==> config.mk <==
export PLATFORM = ihp-sg13g2
export DESIGN_NAME = hdb3_encoder
export DESIGN_NICKNAME = d
export VERILOG_FILES = /design/src/rtl/hdb3_pkg.sv /design/src/rtl/hdb3_polarity.sv /design/src/rtl/hdb3_encoder.sv
export SDC_FILE = /design/constraint.sdc
export NUM_CORES = 1
export LEC_CHECK = 0
export BUFFER_PORTS_ARGS = -buffer_cell sg13g2_buf_2
export CAP_MARGIN = 10
export CORE_AREA = 30 30 93 96
export CTS_CLUSTER_SIZE = 7
export DETAILED_ROUTE_END_ITERATION = 10
export DIE_AREA = 0 0 123 126
export PLACE_DENSITY_LB_ADDON = 0.3
export SYNTH_ARGS = -nofsm -noshare
export SYNTH_HDL_FRONTEND = slang
export SYNTH_HIERARCHICAL = 1
export SYNTH_SLANG_ARGS = --single-unit
==> constraint.sdc <==
create_clock -name clk -period 1.05 [get_ports clk]
set_clock_uncertainty 0.1 [all_clocks]
set_input_delay 0.21 -clock clk [delete_from_list [all_inputs] [get_ports clk]]
set_output_delay 0.21 -clock clk [all_outputs]
set_load 0.01 [all_outputs]
==> src/rtl/hdb3_pkg.sv <==
// hdb3_pkg: symbol alphabet and pipeline depth shared by the HDB3 encoder blocks
package hdb3_pkg;
    typedef logic [1:0] sym_t;
    localparam sym_t SYM_ZERO = 2'b00;
    localparam sym_t SYM_ONE  = 2'b01;
    localparam sym_t SYM_B    = 2'b10;
    localparam sym_t SYM_V    = 2'b11;
    localparam int PIPE_DEPTH = 4;
endpackage

==> src/rtl/hdb3_polarity.sv <==
// hdb3_polarity: maps the outgoing symbol to bp/bn rails, tracking last pulse polarity
module hdb3_polarity
    import hdb3_pkg::*;
(
    input  logic clk,
    input  logic rst_n,
    input  sym_t sym,
    output logic bp,
    output logic bn
);
    logic last_pos;
    logic pos;
    logic mark;
    // a violation repeats the last polarity, every other mark alternates
    always_comb begin
        mark = sym != SYM_ZERO;
        pos  = (sym == SYM_V) ? last_pos : ~last_pos;
    end
    always_ff @(posedge clk) begin
        if (!rst_n) begin
            bp       <= 1'b0;
            bn       <= 1'b0;
            last_pos <= 1'b0;
        end else begin
            bp       <= mark & pos;
            bn       <= mark & ~pos;
            last_pos <= mark ? pos : last_pos;
        end
    end
endmodule

==> src/rtl/hdb3_encoder.sv <==
// hdb3_encoder: NRZ to HDB3 line encoder; classifies bits, substitutes B00V/000V,
// delays four symbols so a balancing pulse can be placed on the first zero of a run
module hdb3_encoder
    import hdb3_pkg::*;
(
    input  logic clk,
    input  logic rst_n,
    input  logic data_in,
    output logic bp,
    output logic bn
);
    sym_t       pipe [PIPE_DEPTH];
    sym_t       sym;
    logic [1:0] zcnt;
    logic       parity;
    logic       is_v;
    logic       insert_b;
    always_comb begin
        is_v     = !data_in && zcnt == 2'd3;
        sym      = data_in ? SYM_ONE : (is_v ? SYM_V : SYM_ZERO);
        insert_b = is_v && !parity;
    end
    // the first zero of the run shifts into the last stage on the same edge the V is classified
    always_ff @(posedge clk) begin
        if (!rst_n) begin
            zcnt   <= 2'd0;
            parity <= 1'b0;
            for (int i = 0; i < PIPE_DEPTH; i++) pipe[i] <= SYM_ZERO;
        end else begin
            pipe[0] <= sym;
            for (int i = 1; i < PIPE_DEPTH; i++) pipe[i] <= pipe[i-1];
            if (insert_b) pipe[PIPE_DEPTH-1] <= SYM_B;
            zcnt   <= (data_in || is_v) ? 2'd0 : zcnt + 2'd1;
            parity <= is_v ? 1'b0 : (data_in ? ~parity : parity);
        end
    end
    hdb3_polarity u_pol (
        .clk   (clk),
        .rst_n (rst_n),
        .sym   (pipe[PIPE_DEPTH-1]),
        .bp    (bp),
        .bn    (bn)
    );
endmodule

# Word-level counts from Yosys, hierarchy flattened
# Memory sizes are Yosys's and may differ from the RTL's.
# Index checks and enable logic that the tools add are counted.
[op_classes] n_eq_ne=2 n_mux=13 addsub=1 bitwise=11 reduce_logical=8
[op_table] cell="2-to-1 mux 2 bit" count=7
[op_table] cell="2-to-1 mux 1 bit" count=6
[op_table] cell="OR 1 bit" count=5
[op_table] cell="equality test 2 bit, second input constant" count=2
[op_table] cell="NOT 1 bit" count=4
[op_table] cell="OR reduction 2 bit" count=2
[op_table] cell="adder 2 x 1 -> 2 bit, second input constant" count=1
[op_table] cell="bitwise AND 1 bit" count=2
[op_table] cell="logical AND 1 bit" count=2
[op_table] cell="logical NOT 1 bit" count=2
[op_table] cell="nonzero test 2 bit" count=1
[op_table] cell="logical OR 1 bit" count=1
[totals] elab_cells=41 ram_bits=8 regBits=6 memories=1 output_inout_bits=2
[memory_table] memory="pipe" depth=4 width=2 read_ports=4 rd_clocked_by_memory_dff=0 wr=4 line_no="hdb3_encoder.sv:12" rtl="sym_t pipe [PIPE_DEPTH];"

# Depth between registers and ports, before layout
# Gate-level depths: netlist of run 1.
[logic_depth] depth_word=7 depth_mapped=3

# By module
# Netlist of run 1, hierarchy kept.
[modules_own_cells] mod="hdb3_encoder" seq_area_each_um2=538.9 area_each_um2=745.7 cells_per_inst=33 n_inst=1
[modules_own_cells] mod="hdb3_polarity" seq_area_each_um2=147.0 area_each_um2=243.1 cells_per_inst=14 n_inst=1

# Worst setup path after synthesis of run 1
# OpenSTA, ideal clock, no wires.
[synth_timing] path_type="flip-flop to flip-flop" from="register zcnt[0]" to="register parity" path_slack_ps=354 path_stages_with_launch=4 synth_period_minus_slack_ps=696 t_arrival_ps=479 path_buffers=0 path_cell_list="dfrbpq_1 -> a21oi_2 -> mux2_2 -> and2_1"
[synth_between] elab_chain_cells=3
[synth_lines] element="start: declaration" line_no="hdb3_encoder.sv:14" rtl="logic [1:0] zcnt;"
[synth_lines] element="start signal: assignment" line_no="hdb3_encoder.sv:33" rtl="zcnt <= (data_in || is_v) ? 2'd0 : zcnt + 2'd1;"
[synth_lines] element="equality test 2 bit" line_no="hdb3_encoder.sv:19" rtl="is_v = !data_in && zcnt == 2'd3;"
[synth_lines] element="logical AND 1 bit" line_no="hdb3_encoder.sv:19"
[synth_lines] element="OR reduction 2 bit (no line)"
[synth_lines] element="end signal: assignment" line_no="hdb3_encoder.sv:34" rtl="parity <= is_v ? 1'b0 : (data_in ? ~parity : parity);"
[synth_lines] element="end: declaration" line_no="hdb3_encoder.sv:15" rtl="logic parity;"
# Every way passes these cells.
# A chain may end at the register's enable or synchronous reset.

# Final worst setup path of run 1
# Same ends and word-level chain as after synthesis.

==> results.toml, run 1 <==
[clock_tree]
worstSkewPairLatency_ns = 0.17
hold_buffers = 0
cts_setup_buffers = 0
post_cts_resized = 0
cts_sinks = 14
cts_max_path_buffers = 2
cts_tree = "built"
numCtsBuffers = 3
cts_max_level = 1
clk_pin_slew_ns = 0.08
cts_root_buffer = "buf_2"

[global_route]
overflow = 0
grtUsagemetal3 = 0.0218
gr-usage-all-layers = 0.0122
busiest_layer = "Metal2"
antenna_found_initial = 0
grt_use_metal4 = 0
grtUsagemetal2 = 0.0275
grt_pass1_vias = 331
grt_max_degree = 8
grt_pass1_wl_um = 2030

[timing]
hold_viol_final = 0
fin_setup_tns_ns = 0
tightest_slew_ns = 0.120
drv_fanout = 0
rsz0062_at_grt = "no"
slew_headroom = 0.952
period_share = 0.725
setup_viol = 0
slew_viol_final = 0
fmax_mhz = 1310
hold_ws_ns = 0.111
min_period_ns = 0.761

[floorplanning]
initial_core_util = 0.247
num_io_pins = 5
tap_cells = 0
die-area_sq_um = 15500
die_w_um = 123
die_height_um = 126
coreArea_sq_um = 4010
placementRows = 17

[synth]
synth_seq_cells = 14
ys.warnings.count = 4
netlist_area_sq_um = 989
synth_top_area_cell = "dfrbpq_1"
yosysUniqueCellTypes = 15
synthTopCellsByArea = "dfrbpq_1 (69%), and2_1 (5.5%), nand2_1 (3.7%)"
synth.avg_cell_area_sq_um = 21.0
seq_area_frac_synth = 0.694
synth_top_area_frac = 0.694
syn_inst = 47

[setup_path]
max_stage_delay_ns = 0.26
cp_max_fo = 4
path_cells = "a21oi_2 > mux2_2 > and2_1"
cp_data_arrival_time_ns = 0.74
start_kind = "flip-flop"
crit_path_top_delay_cell = "dfrbpq_1"
crit_type = "flip-flop to flip-flop"
worst_ep_required_time_ns = 1.03
end_kind = "flip-flop"

[flow_run]
drv_cap = 0

[power_and_ir_drop]
power_density_nw_per_um2 = 805
p_leak_nw = 180
max-vdd-ir-drop_mv = 2.32

[placement]
gp_congestion = 0.462
hpwl_um = 904
io_buffers = 4

[final_layout]
nNetsFinal = 72
synthToLayoutAreaGrowth_pct = 16.0
drive_gt1_frac = 0.149
insertedDiodeCount = 0

[drt]
drt_iter0_markers = 15
drt-vias-per-instance = 4.52
antenna_left = 0
wl_um = 1130
drc = 0
num_vias = 303
firstDrtPassIters = 3
wl_per_cell_um = 16.9

[worst_hold_path]
hold_path.class = "input pin to flip-flop"

[outcome]
status = "completed"
[report_power, final]
group / internal (mW) / switching [mW] / total, mW
Sequential: 0.727 / 0.00511 / 0.732
Clock: 0.0577 / 0.104 / 0.162
Combinational: 0.0133 / 0.0163 / 0.0296
[registers in the layout, summed over array words and instances (netlist names)]
signal / count
u_pol/bp: 1
zcnt: 2
u_pol/bn: 1
parity: 1
u_pol/last_pos: 1
pipe: 8
[cells in the final DEF, fill, tap and decap left out]
cell,instances
xnor2_1,1
inv_1,1
nand2_1,5
buf_1,1
nor2_1,5
buf_2,7
nand2_2,1
nand2b_1,3
nor2b_1,2
o21ai_1,3
and2_1,6
xor2_1,1
mux2_2,1
a21oi_2,1
dfrbpq_1,14
or2_1,1
tiehi,14
[cell usage after synthesis]
cell / instances
mux2_2: 1
a21oi_2: 1
tiehi: 2
and2_1: 6
o21ai_1: 3
nand2b_1: 3
dfrbpq_1: 14
nor2b_1: 2
inv_1: 1
xnor2_1: 1
nand2_2: 1
or2_1: 1
xor2_1: 1
nor2_1: 5
nand2_1: 5
[cell families (layout without fill, tap and decap cells)]
| kind of cell | count (synthesis) | in the layout | synth area share |
|---|---|---|---|
| compound gates | 4 | 4 | 0.0422 |
| simple gates | 23 | 23 | 0.194 |
| buf+inv | 1 | 9 | 0.00550 |
| mux | 1 | 1 | 0.0202 |
| xor+xnor | 2 | 2 | 0.0294 |
| other cells | 2 | 14 | 0.0147 |
| flops | 14 | 14 | 0.694 |
[path summary, 6_finish.rpt]
path                   start          to  slack [ns]  cells past startpoint
hold / removal         rst_n  pipe[0][0]        0.11                      2
hold reg to reg   pipe[0][1]  pipe[0][3]        0.17                      1
setup / recovery     zcnt[0]      parity        0.29                      3
setup reg to reg     zcnt[0]      parity        0.29                      3
[per-stage QoR]
stage | instance area [sq um] | setup WS [ns] | utilization | power, mW | cells
detailed placement | 1120 | 0.230 | 0.279 | 0.778 | 64
global placement | 1120 | 0.231 | 0.279 | 0.777 | 64
finish | 1150 | 0.289 | 0.286 | 0.923 | 67
global route | 1150 | 0.248 | 0.286 | 0.951 | 67
floorplan | 1080 | 0.354 | - | 0.767 | 59
CTS | 1150 | 0.286 | 0.286 | 0.933 | 67
[cell type report]
class                           instances  area [sq um]
Clock buffer                            3          27.2
Fill cell                             280          2860
Inverter                                1          5.44
Multi-Input combinational cell         30           283
Sequential cell                        14           686
Tie cell                               14           102
Timing Repair Buffer                    5          43.5
[worst max-delay path, delay by kind of cell, from the launching register on]
kind             cells  cell delay, ns
multiplexers         1            0.14
flip-flops           1            0.26
AO/OA/AOI/OAI        1            0.09
AND/OR/NAND/NOR      1            0.08
[per-layer routing]
metal / routed length [um] / vias up
Metal5: 0 / -
Metal4: 8 / 0
Metal3: 521 / 2
Metal1: - / 183
Metal2: 600 / 118
Note: power is estimated with default switching activity, not from simulation.
==> inputs of run 2 (changes only) <==
ABC_AREA = 1   (was default)
clock period = 0.8 ns   (was 1.05 ns; I/O delays follow)
==> run 2 against run 1 <==
- synthesized cell count grew 17%
- clock-buffer cell count stayed put
- fmax rose by 8.6%
- largest power group unchanged
==> results.toml, run 2 <==
[outcome]
status = "completed"

[flow_run]
drv_cap = 0

[global_route]
gr-usage-all-layers = 0.0129
grt_pass1_wl_um = 2090
overflow = 0
grt_pass1_vias = 365
antenna_found_initial = 0
grt_max_degree = 9

[final_layout]
nNetsFinal = 79
synthToLayoutAreaGrowth_pct = 12.8
drive_gt1_frac = 0.257
top_regs = "pipe (8), zcnt (2)"
regMostFlops = "pipe"
insertedDiodeCount = 0
final_cell_mix = "dfrbpq_1 (14), tiehi (14), nand2_1 (8)"
largest_reg_flops = 8

[clock_tree]
cts_max_level = 1
worstSkewPairLatency_ns = 0.17
cts_setup_buffers = 0
post_cts_resized = 0
cts_max_path_buffers = 2
clk_pin_slew_ns = 0.07
cts_sinks = 14
cts_tree = "built"
cts_root_buffer = "buf_2"
numCtsBuffers = 3
hold_buffers = 0

[floorplanning]
initial_core_util = 0.262
coreArea_sq_um = 4010
die-area_sq_um = 15500
tap_cells = 0
placementRows = 17
die_w_um = 123
num_io_pins = 5
die_height_um = 126

[power_and_ir_drop]
max-vdd-ir-drop_mv = 5.42
power_density_nw_per_um2 = 1010
p_leak_nw = 178
finalPower_mw = 1.20

[drt]
firstDrtPassIters = 3
drt-vias-per-instance = 4.23
drt_iter0_markers = 7
wl_um = 1190
antenna_left = 0
num_vias = 313
wl_per_cell_um = 16.1
drc = 0

[setup_path]
start_kind = "flip-flop"
ff2ff_setup_slack_ns = 0.1
cp_max_fo = 3
timing.rr.start = "pipe[0][6]"
crit_path_top_delay_cell = "dfrbpq_1"
crit_type = "flip-flop to flip-flop"
path_cells = "nand3_1 > nand2_2 > nand2_2 > nand2_1"
worst_ep_required_time_ns = 0.76
timing.critical_path.from = "pipe[0][6]"
end_kind = "flip-flop"
cp_common_cell = "nand2_2"
cp_data_arrival_time_ns = 0.66
max_stage_delay_ns = 0.24

[placement]
gp_congestion = 0.479
io_buffers = 4
hpwl_um = 947

[synth]
synth_top_area_cell = "dfrbpq_1"
synth_seq_cells = 14
ys.warnings.count = 4
synth_top_area_frac = 0.652
synthTopCellsByArea = "dfrbpq_1 (65%), nand2_2 (7.2%), nand2_1 (5.5%)"
synthTopCellsByCount = "dfrbpq_1 (14), nand2_1 (8), inv_1 (7), nand2_2 (7)"
seq_area_frac_synth = 0.652
synth.avg_cell_area_sq_um = 19.1
synth_flop_cell = "dfrbpq_1"
syn_inst = 55
netlist_area_sq_um = 1050
yosysUniqueCellTypes = 17
yosysMostFrequentCell = "dfrbpq_1"

[timing]
slew_headroom = 0.955
min_period_ns = 0.701
period_share = 0.876
drv_fanout = 0
fin_setup_tns_ns = 0
tightest_slew_ns = 0.113
setup_viol = 0
rsz0062_at_grt = "no"
fmax_mhz = 1430
slew_viol_final = 0
hold_viol_final = 0

[worst_hold_path]
min_from = "data_in"
hold_path.class = "input pin to flip-flop"
[run 2: cell types whose count changed after synthesis, moves of 2 or more]
cell	change
nor2_1	-3
inv_1	+6
and2_1	-5
nand2_2	+6
nand2_1	+3
nand3_1	+2
nor2_2	+2
nand2b_1	-3
[run 2: critical path: cells and delay by family, from the launching register on]
family	cells	cell delay [ns]
flip-flops	1	0.24
AND/OR/NAND/NOR	4	0.25
[run 2: metal layers]
layer / global-route usage / up-vias / wire, um
Metal3: 0.0214 / 0 / 546
Metal2: 0.0314 / 115 / 647
Metal1: - / 198 / -
Metal5: 0 / - / 0
Metal4: 0 / 0 / 0
[run 2: cell families (layout without fill, tap and decap cells)]
logic type             Yosys count  after routing  share of synthesized area
flip-flops                      14             14                      0.652
AND/OR/NAND/NOR                 27             27                      0.240
AO/OA/AOI/OAI                    3              3                     0.0259
buffers and inverters            9             16                     0.0690
other                            2             14                     0.0138
[run 2: cell type report]
type,instances,area [sq um]
clock buffers,3,27.2
fillers,275,2820
inverters,8,49.0
multi-input cells,30,279
flip-flops and latches,14,686
tie cells,14,102
repair buffers,5,43.5
[run 2: final timing paths]
kind,cells past startpoint,end
setup reg to reg,4,u_pol/last_pos
setup / recovery,4,u_pol/last_pos
hold reg to reg,2,pipe[0][5]
hold / removal,4,zcnt[0]
[run 2: through the flow]
step	std cells	hold WS, ns	cell area [sq um]	setup slack [ns]	utilization
finish	74	0.0863	1190	0.0991	0.296
global route	74	0.0778	1190	0.0374	0.296
CTS	74	0.0777	1190	0.0851	0.296
detailed placement	71	0.148	1160	0.0412	0.289
global placement	71	0.145	1160	0.0492	0.289
floorplan	67	0.141	1140	0.165	-
[run 2: where the power goes]
part           switching, mW  internal, mW
clock                  0.128        0.0754
sequential           0.00640         0.956
combinational         0.0238        0.0133
total                  0.159          1.04
